## src/rtl/i2c_bus_arbiter.sv

```systemverilog
// Shares one I2C master between a power-up config sequencer (req0) and a runtime
// control writer (req1): latch a winner, pulse exec, wait for done or timeout, respond.
module i2c_bus_arbiter #(
    parameter logic        PRIO_MODE   = 1'b0,
    parameter logic [15:0] TIMEOUT_CYC = 16'd50000
) (
    input  logic       clk,
    input  logic       rst_n,
    input  logic       req0_req,
    input  logic [7:0] req0_addr,
    input  logic [7:0] req0_wdata,
    input  logic       req0_rh_wl,
    output logic       req0_done,
    output logic [7:0] req0_rdata,
    output logic       req0_err,
    input  logic       req1_req,
    input  logic [7:0] req1_addr,
    input  logic [7:0] req1_wdata,
    input  logic       req1_rh_wl,
    output logic       req1_done,
    output logic [7:0] req1_rdata,
    output logic       req1_err,
    output logic       i2c_exec,
    output logic [7:0] i2c_addr,
    output logic [7:0] i2c_data_w,
    output logic       i2c_rh_wl,
    input  logic [7:0] i2c_data_r,
    input  logic       i2c_done,
    output logic [1:0] grant,
    output logic       busy
);
    typedef enum logic [1:0] {IDLE, ISSUE, WAIT, RESP} state_t;

    state_t      state, state_nxt;
    logic [15:0] cnt;
    logic        last_grant;
    logic        win;
    logic        any_req;
    logic        expire;
    logic        finish;
    logic [7:0]  rdata_v;

    assign any_req = req0_req | req1_req;
    assign expire  = (cnt == TIMEOUT_CYC - 16'd1);
    assign finish  = i2c_done | expire;
    // A timed-out transaction returns zero data; a real done always wins.
    assign rdata_v = i2c_done ? i2c_data_r : 8'h00;

    // Winner index: 0 = req0, 1 = req1.
    always_comb begin
        win = req1_req;
        if (req0_req && req1_req)
            win = PRIO_MODE ? 1'b0 : ~last_grant;
    end

    always_ff @(posedge clk or negedge rst_n) begin
        if (!rst_n) state <= IDLE;
        else        state <= state_nxt;
    end

    always_comb begin
        state_nxt = state;
        case (state)
            IDLE:    if (any_req) state_nxt = ISSUE;
            ISSUE:   state_nxt = WAIT;
            WAIT:    if (finish) state_nxt = RESP;
            RESP:    state_nxt = IDLE;
            default: state_nxt = IDLE;
        endcase
    end

    always_ff @(posedge clk or negedge rst_n) begin
        if (!rst_n) begin
            cnt        <= 16'd0;
            last_grant <= 1'b1;
            grant      <= 2'b00;
            busy       <= 1'b0;
            i2c_exec   <= 1'b0;
            i2c_addr   <= 8'h00;
            i2c_data_w <= 8'h00;
            i2c_rh_wl  <= 1'b0;
            req0_done  <= 1'b0;
            req0_rdata <= 8'h00;
            req0_err   <= 1'b0;
            req1_done  <= 1'b0;
            req1_rdata <= 8'h00;
            req1_err   <= 1'b0;
        end else begin
            busy      <= (state_nxt != IDLE);
            i2c_exec  <= 1'b0;
            req0_done <= 1'b0;
            req1_done <= 1'b0;
            case (state)
                IDLE: if (any_req) begin
                    grant      <= win ? 2'b10 : 2'b01;
                    i2c_addr   <= win ? req1_addr  : req0_addr;
                    i2c_data_w <= win ? req1_wdata : req0_wdata;
                    i2c_rh_wl  <= win ? req1_rh_wl : req0_rh_wl;
                end
                ISSUE: begin
                    i2c_exec <= 1'b1;
                    cnt      <= 16'd0;
                end
                WAIT: begin
                    cnt <= cnt + 16'd1;
                    if (finish) begin
                        if (grant[1]) begin
                            req1_done  <= 1'b1;
                            req1_rdata <= rdata_v;
                            req1_err   <= ~i2c_done;
                        end else begin
                            req0_done  <= 1'b1;
                            req0_rdata <= rdata_v;
                            req0_err   <= ~i2c_done;
                        end
                    end
                end
                RESP: begin
                    last_grant <= grant[1];
                    grant      <= 2'b00;
                    req0_rdata <= 8'h00;
                    req0_err   <= 1'b0;
                    req1_rdata <= 8'h00;
                    req1_err   <= 1'b0;
                end
                default: ;
            endcase
        end
    end
endmodule

```

## config.mk

```make
export PLATFORM = ihp-sg13g2
export DESIGN_NAME = i2c_bus_arbiter
export DESIGN_NICKNAME = d
export VERILOG_FILES = /design/src/rtl/i2c_bus_arbiter.sv
export SDC_FILE = /design/constraint.sdc
export NUM_CORES = 1
export LEC_CHECK = 0
export CAP_MARGIN = 20
export CORE_UTILIZATION = 55
export DETAILED_ROUTE_END_ITERATION = 8
export DONT_BUFFER_PORTS = 1
export GPL_ROUTABILITY_DRIVEN = 1
export PLACE_DENSITY_LB_ADDON = 0.1
export SLEW_MARGIN = 20
export SYNTH_ARGS = -nofsm -noshare
export SYNTH_HDL_FRONTEND = slang
export SYNTH_SLANG_ARGS = --single-unit
```

## constraint.sdc

```tcl
create_clock -name clk -period 1.45 [get_ports clk]
set_input_delay 0.29 -clock clk [delete_from_list [all_inputs] [get_ports clk]]
set_output_delay 0.29 -clock clk [all_outputs]
set_load 0.03 [all_outputs]
```

## ihp-sg13g2_excerpts/config.mk

```make
# Excerpt of ihp-sg13g2/config.mk
# The design's config.mk overrides what is set with ?=.
export DONT_USE_CELLS += \
sg13g2_lgcp_1 \
sg13g2_sighold \
sg13g2_slgcp_1 \
sg13g2_dfrbp_2
export MIN_ROUTING_LAYER    ?= Metal2
export MAX_ROUTING_LAYER    ?= Metal5
```

## ihp-sg13g2_excerpts/tech.lef

```lef
# Excerpt of ihp-sg13g2/lef/sg13g2_tech.lef
LAYER Metal1
  TYPE ROUTING ;
  DIRECTION HORIZONTAL ;
  PITCH 0.42 ;
  WIDTH 0.16 ;
END Metal1
LAYER Metal2
  TYPE ROUTING ;
  DIRECTION VERTICAL ;
  PITCH 0.48 ;
  WIDTH 0.20 ;
END Metal2
LAYER Metal3
  TYPE ROUTING ;
  DIRECTION HORIZONTAL ;
  PITCH 0.42 ;
  WIDTH 0.20 ;
END Metal3
LAYER Metal4
  TYPE ROUTING ;
  DIRECTION VERTICAL ;
  PITCH 0.48 ;
  WIDTH 0.20 ;
END Metal4
LAYER Metal5
  TYPE ROUTING ;
  DIRECTION HORIZONTAL ;
  PITCH 0.42 ;
  WIDTH 0.20 ;
END Metal5
# Excerpt of ihp-sg13g2/lef/sg13g2_stdcell.lef
SITE CoreSite
  CLASS CORE ;
  SIZE 0.48 BY 3.78 ;
END CoreSite
```

## ihp-sg13g2_excerpts/setRC.tcl

```tcl
# Excerpt of ihp-sg13g2/setRC.tcl
# kohm/um and pF/um, for estimates until the routed wires are extracted.
set_layer_rc -layer Metal2 -resistance 2.53519E-03 -capacitance 1.69121E-04
set_layer_rc -layer Metal3 -resistance 1.54329E-03 -capacitance 1.82832E-04
set_layer_rc -layer Metal4 -resistance 6.31424E-04 -capacitance 1.66454E-04
set_layer_rc -layer Metal5 -resistance 6.84051E-04 -capacitance 8.57431E-05
set_wire_rc -signal -resistance 2.07259E-03 -capacitance 1.73072E-04
set_wire_rc -clock -resistance 2.48603E-03 -capacitance 1.44812E-04
```

## ihp-sg13g2_excerpts/cells.lib

```liberty
/* Excerpt of the cell library that the flow read, with its values unchanged. It holds, for a
   selection of cell families, the type with the most instances after synthesis. Some cells of the
   worst setup path after layout are included. Some of that path's arcs have their delay table, in
   full. Everything else is left out. */
/* ihp-sg13g2/lib/sg13g2_stdcell_typ_1p20V_25C.lib */
library (sg13g2_stdcell_typ_1p20V_25C) {
  delay_model : table_lookup;
  capacitive_load_unit (1,pf);
  leakage_power_unit : "1pW";
  time_unit : "1ns";
  voltage_unit : "1V";
  nom_temperature : 25;
  nom_voltage : 1.2;
  operating_conditions (sg13g2_stdcell_typ_1p20V_25C) {
    process : 1;
    temperature : 25;
    voltage : 1.2;
  }
  lu_table_template (TIMING_DELAY_7x7ds1) {
    variable_1 : input_net_transition;
    variable_2 : total_output_net_capacitance;
  }
  cell (sg13g2_a21oi_1) {
    area : 9.072;
    pin (Y) {
      direction : "output";
      function : "!((A1*A2)+B1)";
      timing () {
        related_pin : "A1";
        timing_sense : negative_unate;
        timing_type : combinational;
        cell_fall (TIMING_DELAY_7x7ds1) {
          index_1 ("0.0186, 0.0966, 0.174, 0.3294, 0.6408, 1.263, 2.5074");
          index_2 ("0.001, 0.0234, 0.039, 0.0648, 0.108, 0.18, 0.3");
          values ( \
            "0.0394872, 0.134277, 0.198303, 0.303911, 0.480465, 0.77393, 1.26324", \
            "0.0686326, 0.176287, 0.240891, 0.346468, 0.522885, 0.816986, 1.30587", \
            "0.0868663, 0.213236, 0.281434, 0.38842, 0.564757, 0.85844, 1.34795", \
            "0.112125, 0.271752, 0.351187, 0.467424, 0.647851, 0.941855, 1.43065", \
            "0.147382, 0.359059, 0.459309, 0.598676, 0.801644, 1.10879, 1.59943", \
            "0.194549, 0.483526, 0.615471, 0.796653, 1.04631, 1.40214, 1.92879", \
            "0.256659, 0.649864, 0.832757, 1.07519, 1.40579, 1.85542, 2.48437" \
          );
        }
      }
    }
    pin (A1) {
      direction : "input";
      capacitance : 0.00301392;
    }
    pin (A2) {
      direction : "input";
      capacitance : 0.00304949;
    }
    pin (B1) {
      direction : "input";
      capacitance : 0.00287829;
    }
  }
  cell (sg13g2_dfrbpq_1) {
    area : 48.9888;
    cell_leakage_power : 510.516;
    pin (Q) {
      direction : "output";
      function : "IQ";
    }
    pin (CLK) {
      direction : "input";
      capacitance : 0.00276968;
    }
    pin (D) {
      direction : "input";
      capacitance : 0.00141962;
    }
    pin (RESET_B) {
      direction : "input";
      capacitance : 0.00508666;
    }
    ff (IQ,IQN) {
      clear : "RESET_B'";
      clocked_on : "CLK";
      next_state : "D";
    }
  }
  cell (sg13g2_mux2_1) {
    area : 18.144;
    cell_leakage_power : 246.339;
    pin (X) {
      direction : "output";
      function : "(!S*A0)+(S*A1)";
    }
    pin (A0) {
      direction : "input";
      capacitance : 0.00278055;
    }
    pin (A1) {
      direction : "input";
      capacitance : 0.00288461;
    }
    pin (S) {
      direction : "input";
      capacitance : 0.00505031;
    }
  }
  cell (sg13g2_nand2_1) {
    area : 7.2576;
    cell_leakage_power : 81.2456;
    pin (Y) {
      direction : "output";
      function : "!(A*B)";
    }
    pin (A) {
      direction : "input";
      capacitance : 0.00288593;
    }
    pin (B) {
      direction : "input";
      capacitance : 0.00297812;
    }
  }
  cell (sg13g2_nor4_1) {
    area : 10.8864;
    pin (Y) {
      direction : "output";
      function : "!(A+B+C+D)";
      timing () {
        related_pin : "B";
        timing_sense : negative_unate;
        timing_type : combinational;
        cell_rise (TIMING_DELAY_7x7ds1) {
          index_1 ("0.0186, 0.0966, 0.174, 0.3294, 0.6408, 1.263, 2.5074");
          index_2 ("0.001, 0.0234, 0.039, 0.0648, 0.108, 0.18, 0.3");
          values ( \
            "0.110973, 0.377816, 0.561058, 0.863887, 1.37066, 2.21586, 3.62286", \
            "0.136035, 0.404107, 0.587948, 0.891238, 1.39861, 2.24406, 3.65119", \
            "0.152795, 0.425111, 0.609337, 0.912966, 1.42021, 2.26533, 3.6744", \
            "0.176436, 0.465207, 0.650311, 0.954239, 1.46609, 2.30749, 3.71512", \
            "0.20601, 0.536736, 0.730395, 1.03846, 1.54689, 2.39279, 3.80151", \
            "0.242056, 0.649116, 0.865109, 1.19216, 1.71385, 2.56176, 3.97013", \
            "0.303205, 0.820733, 1.07775, 1.44935, 2.01475, 2.89457, 4.31428" \
          );
        }
      }
    }
    pin (A) {
      direction : "input";
      capacitance : 0.00298675;
    }
    pin (B) {
      direction : "input";
      capacitance : 0.003003;
    }
    pin (C) {
      direction : "input";
      capacitance : 0.00297233;
    }
    pin (D) {
      direction : "input";
      capacitance : 0.00283259;
    }
  }
  cell (sg13g2_o21ai_1) {
    area : 9.072;
    cell_leakage_power : 126.64;
    pin (Y) {
      direction : "output";
      function : "!((A1+A2)*B1)";
      timing () {
        related_pin : "A2";
        timing_sense : negative_unate;
        timing_type : combinational;
        cell_rise (TIMING_DELAY_7x7ds1) {
          index_1 ("0.0186, 0.0966, 0.174, 0.3294, 0.6408, 1.263, 2.5074");
          index_2 ("0.001, 0.0234, 0.039, 0.0648, 0.108, 0.18, 0.3");
          values ( \
            "0.0584838, 0.216364, 0.323736, 0.501108, 0.797254, 1.29094, 2.11355", \
            "0.0878974, 0.251992, 0.359716, 0.537206, 0.834034, 1.32767, 2.1505", \
            "0.108542, 0.286795, 0.394957, 0.572486, 0.869307, 1.3633, 2.186", \
            "0.138326, 0.351492, 0.466028, 0.646014, 0.942668, 1.43697, 2.25916", \
            "0.182284, 0.454787, 0.590403, 0.787454, 1.09313, 1.58775, 2.4096", \
            "0.246029, 0.602823, 0.773941, 1.01491, 1.36082, 1.8818, 2.7062", \
            "0.341258, 0.812032, 1.03885, 1.34698, 1.78162, 2.39048, 3.28783" \
          );
        }
      }
    }
    pin (A1) {
      direction : "input";
      capacitance : 0.00337155;
    }
    pin (A2) {
      direction : "input";
      capacitance : 0.0033406;
    }
    pin (B1) {
      direction : "input";
      capacitance : 0.00320963;
    }
  }
}
```

Word level (Yosys, flattened, before mapping)

Cells that the tools add are included.

Mux-type cells: 31
Reductions and logical operators: 10
Equal/unequal tests: 8
Bitwise gates (word level): 4
$add $sub $neg: 1

Operator list:

| kind                                                                   | count |
|---|---|
| 8-bit 2-to-1 mux                                                       | 7 |
| 16-bit one-hot mux with 2 select lines                                 | 1 |
| 8-bit one-hot mux with 2 select lines                                  | 2 |
| 16-bit by 1-bit adder with 16-bit output (second input constant)       | 1 |
| 16-bit equality test (second input constant)                           | 1 |
| 1-bit 2-to-1 mux                                                       | 13 |
| 2-bit 2-to-1 mux                                                       | 4 |
| 2-bit != test (second input constant)                                  | 4 |
| 2-bit one-hot mux with 4 select lines                                  | 1 |
| 2-bit nonzero test                                                     | 4 |
| 3-bit AND reduction                                                    | 2 |
| 2-bit equality test (second input constant)                            | 2 |
| 1-bit one-hot mux with 2 select lines                                  | 2 |
| 2-bit one-hot mux with 2 select lines                                  | 1 |
| 2-bit AND reduction                                                    | 2 |
| 2-bit by 1-bit equality test with 1-bit output (second input constant) | 1 |
| 2-bit zero test                                                        | 1 |
| 1-bit NOT                                                              | 2 |
| 1-bit OR                                                               | 2 |
| 1-bit logical AND                                                      | 1 |

Register bits: 60
Logic and storage cells: 69
Input bits: 47

Longest topological paths before layout

Word-level depth: 5
Gate-level depth with buffers: 7
Gate-level depth less buffers: 4

Worst setup path before layout

Ideal clock, no wire load.

Path type: input-to-reg
Start point: input req0_req
End point: register i2c_addr[2]
Slack: 0.271 ns
Data arrival time: 1.056 ns
Data required time: 1.328 ns
Stages on the path: 6
Buffers on the path: 2
Path through: inv_1 o21ai_1 buf_2 buf_1 mux2_1 mux2_1

Word-level cells in the longest chain between the ends: 3
Elaborated cells between the ends (all ways): 5
Those cells by class: mux (2); bitwise (1); reduce/logical (2)

Ends and longest elaborated chain:

| element              | RTL line | text |
|---|---|---|
| start, declared      | 9        | `input logic req0_req,` |
| 1-bit logical AND    | 52       | `if (req0_req && req1_req)` |
| 1-bit 2-to-1 mux     | 52       |  |
| 8-bit 2-to-1 mux     | 96       | `i2c_addr <= win ? req1_addr : req0_addr;` |
| end signal, assigned | 96       |  |
| end, declared        | 24       | `output logic [7:0] i2c_addr,` |

Several ways; a longest one is shown, not always the timed one.
A chain may end at the register's enable or synchronous reset.

Worst setup path in the final report

Start point: register cnt[3]
End point: register state[0]

Word-level cells in the longest chain between the ends: 4

Ends and longest elaborated chain:

| element                               | RTL line | text |
|---|---|---|
| start, declared                       | 35       | `logic [15:0] cnt;` |
| start signal, assigned                | 105      | `cnt <= cnt + 16'd1;` |
| 16-bit equality test                  | 44       | `assign expire = (cnt == TIMEOUT_CYC - 16'd1);` |
| 1-bit OR                              | 45       | `assign finish = i2c_done \| expire;` |
| 2-bit 2-to-1 mux                      | 66       | `WAIT: if (finish) state_nxt = RESP;` |
| 2-bit one-hot mux with 4 select lines | 63       | `case (state)` |
| named net state_nxt[0]                | 34       | `state_t state, state_nxt;` |
| end signal, assigned                  | 58       | `else state <= state_nxt;` |
| end, declared                         | 34       |  |

The timed path passes the listed nets, and every way through them passes these cells.

The excerpt's cells in the synthesized netlist

Instances and area:

| cell type                     | count | area (um^2) |
|---|---|---|
| dfrbpq_1                      | 60    | 2,939.3 |
| nand2_1                       | 47    | 341.1 |
| o21ai_1                       | 40    | 362.9 |
| mux2_1                        | 36    | 653.2 |
| a21oi_1                       | 10    | 90.7 |
| nor4_1                        | 3     | 32.7 |
| types not in the excerpt (22) | 127   | 1,230.0 |
| total                         | 323   | 5,649.9 |

Worst setup path after layout, arc by arc

With extracted wires. A load is pins plus wire; the timer also models wire resistance, so a delay can differ from the table's value at that load.

Path type: reg-to-reg
Launch clock arrival: 0.3263 ns

Arcs:

| cell type | arc    | edge in and out | wire delay to the input (ns) | slew at the input (ns) | load (pF) | arc delay (ns) |
|---|---|---|---|---|---|---|
| dfrbpq_1  | CLK->Q | rise->rise      | 0.0000                       | 0.0309                 | 0.0257    | 0.2337 |
| nand4_1   | D->Y   | rise->fall      | 0.0003                       | 0.1101                 | 0.0026    | 0.1247 |
| buf_1     | A->X   | fall->fall      | 0.0000                       | 0.0834                 | 0.0500    | 0.1949 |
| nor4_1    | B->Y   | fall->rise      | 0.0010                       | 0.1595                 | 0.0097    | 0.2555 |
| a21oi_1   | A1->Y  | rise->fall      | 0.0001                       | 0.2198                 | 0.0186    | 0.2009 |
| o21ai_1   | A2->Y  | fall->rise      | 0.0001                       | 0.1564                 | 0.0028    | 0.1181 |

Data arrival time: 1.4557 ns
Data required time: 1.6470 ns
Slack: 0.1913 ns

==> key figures <==
Route
  – Routed wire length on Metal4: 117 µm
  – First drt pass iteration count: 4
  – DRC errors left: 0
  – Final wirelength: 10400 µm
  – Wl on Metal2: 5760 µm
  – 1st-iter DRT viols: 102
  – Metal3 WL post-DR: 4500 µm
  – Routed wire length per instance: 29.6 µm
  – Routed vias: 2346
  – Drt via density: 6.68
  – Antenna-violating nets left: 0

STA
  – Final hold vios: 0
  – RSZ-0062 raised after global routing: no
  – Setup ws final: 0.191 ns
  – Setup_tns: 0 ns
  – Final worst clock skew: 0.00636 ns
  – Worst Tran Pin Value: 0.348 ns
  – Max Clk Rate: 794 MHz
  – Max-Slew Margin vs Limit: 86.1%
  – Final Cycle Share: 86.8%
  – Pins Over Slew Limit: 0
  – Max-fanout violation count: 1
  – Tmin final: 1.26 ns
  – Final setup vio count: 0

GRT
  – Global Route Usage Sum: 7.85%
  – First-pass GRT wire length: 15800 µm
  – Pin count of the biggest net entering global routing: 61
  – Number of global-route vias before repair: 2399
  – Grt ovf: 0
  – Initial antenna violation count: 0

Floorplan
  – Core ar.: 0.00991 mm²
  – FP Rows: 26
  – Starting density of the core: 57.0%
  – Die ar.: 0.0186 mm²
  – TAP cells: 0
  – Die height: 136 µm
  – Die X: 136 µm
  – # IOs: 88

Pwr
  – Internal Dissipation: 4.37 mW
  – Comb pwr share: 18.6%
  – Switching share of power: 29.2%
  – Clk pwr share: 21.2%
  – VDD IR max: 10.9 mV
  – Net Sw Power: 1.80 mW
  – Flop pwr share: 60.2%
  – P_leak: 272 nW
  – PD cells: 1020 mW/mm²

Clock network
  – Root Driver: buf_4
  – Post-CTS Setup Inserts: 0
  – Cts repair resizes: 0
  – TritonCTS clock tree: built
  – Clock transition at path regs: 0.03 ns
  – Clock sinks: 60
  – Total CTS buffers: 17
  – H-Tree Depth: 4
  – Max Buffers Root-to-Sink: 2
  – Cts hold-fix bufs: 0
  – Later-pin clock latency in the skew report: 0.33 ns

Finish
  – Number of fill cells: 513
  – Seq. cell area: 0.00294 mm²
  – Area delta synth->final: 7.55%
  – Final cell count without fillers: 351
  – # diodes: 0
  – Multi-input logic area: 0.00246 mm²
  – Final nets: 396
  – Share of post-route cells with drive strength above 1: 7.69%

Logic synthesis
  – Post-synthesis instance area: 0.00565 mm²
  – Warnings from Yosys: 1
  – Syn nets: 370
  – Register area share after synthesis: 52.0%
  – Post-synth top area share: 52.0%
  – Number of library cell types mapped by synthesis: 28
  – Area leader, netlist: dfrbpq_1
  – Synth top area cells: dfrbpq_1, mux2_1, o21ai_1
  – Mapped Cells: 323
  – Synthesized area per cell: 17.5 µm²
  – Register bit total from synthesis: 60
  – Synth Flop Type: dfrbpq_1

Setup path
  – Type of the worst setup path: reg -> reg
  – Worst EP arrival: 1.46 ns
  – Crit path max fanout: 8
  – Startpoint types: register
  – Critical path required time: 1.65 ns
  – Crit end category: register

Min path
  – Worst hold path class: in -> async

Placed design
  – Dpl hpwl: 7720 µm
  – Dpl cells: 330
  – Buffers on Ports: 0
  – Final Wtd Congestion: 0.483
  – Dpl ws: 0.194 ns

Outcome
  – Outcome: finished, violations left
  – Failing checks: fanout limit

Flow run
  – Total of max-cap violations: 0
metal layers:
metal	part of all wire (%)	vias to the layer above	global-route usage [%]
Metal5	0.11	-	0
Metal4	1.1	2	0
Metal3	43	49	12.1
Metal2	55	1063	20.2
Metal1	-	1232	-
layout make-up:
class	count	area share, %
Sequential cell	60	48.4
Multi-Input combinational cell	231	40.5
Clock buffer	17	6.45
Timing Repair Buffer	26	3.19
Inverter	13	1.16
Clock inverter	4	0.358
synthesized netlist by cell type (all sizes together), types with 2 or more instances:
cell    instances
a22oi           3
mux2           37
inv            13
nor2           11
buf            19
nand3b          4
and3            2
a21o            7
and2            3
nor3           16
nand4           5
nand3          20
dfrbpq         60
and4            2
o21ai          40
nand2b          8
nor2b           8
nand2          47
a21oi          10
nor4            5
power by group through the flow:
stage | Clock (mW) | Combinational, mW | Sequential [mW]
floorplan | 0 | 0.950 | 3.62
global placement | 0 | 1.12 | 3.75
detailed placement | 0 | 1.14 | 3.76
CTS | 1.33 | 1.15 | 3.74
global route | 1.40 | 1.28 | 3.78
finish | 1.31 | 1.15 | 3.72
final timing paths:
path | startpoint | to | slack (ns) | cells past startpoint
setup reg to reg | cnt[3] | state[0] | 0.19 | 5
min in group clk | i2c_data_r[1] | req1_rdata[1] | 0.06 | 2
max in group asynchronous | rst_n | i2c_data_w[4] | 1.34 | 0
setup / recovery | cnt[3] | state[0] | 0.19 | 5
hold reg to reg | last_grant | last_grant | 0.30 | 2
hold / removal | rst_n | i2c_addr[0] | 0.06 | 0
cell usage in the layout, fill, tap and decap left out, drive strengths merged:
cell    instances
and2            3
or3             1
nand3b          4
or4             1
nand3          20
o21ai          40
buf            43
mux2           37
and4            2
a21oi          10
dfrbpq         60
nor3           16
nand4           5
nor4            5
nand2b          8
nor2b           8
a22oi           3
nand2          47
inv            17
nor2           11
or2             1
and3            2
a21o            7
worst max-delay path, cell delays in order (launching register included):
cell      delay (ns)
dfrbpq_1        0.23
nand4_1         0.12
buf_1           0.19
nor4_1          0.26
a21oi_1         0.20
o21ai_1         0.12
cell families after synthesis:
logic type | Yosys count | share of synthesized area (%)
simple gates | 134 | 21.4
mux | 37 | 11.9
flops | 60 | 52.0
compound gates | 60 | 10.2
buf+inv | 32 | 4.46
registers in the layout (all words and copies together) (netlist names):
name and count:
busy 1, cnt 16, grant 2, i2c_addr 8
i2c_data_w 8, i2c_exec 1, i2c_rh_wl 1, last_grant 1
req0_done 1, req0_err 1, req0_rdata 8, req1_done 1
req1_err 1, req1_rdata 8, state 2
metrics by stage:
stage / utilization [%] / hold WS (ns) / total power [mW] / area [µm²]
final: 61.3 / 0.0581 / 6.18 / 6080
after global placement: 57.2 / 0.287 / 4.87 / 5660
after CTS: 61.3 / 0.0414 / 6.22 / 6080
after detailed placement: 57.2 / 0.296 / 4.90 / 5660
after global routing: 61.3 / 0.0385 / 6.46 / 6080
after floorplan: - / 0.264 / 4.57 / 5650
Power figures use the tool's default switching activity.
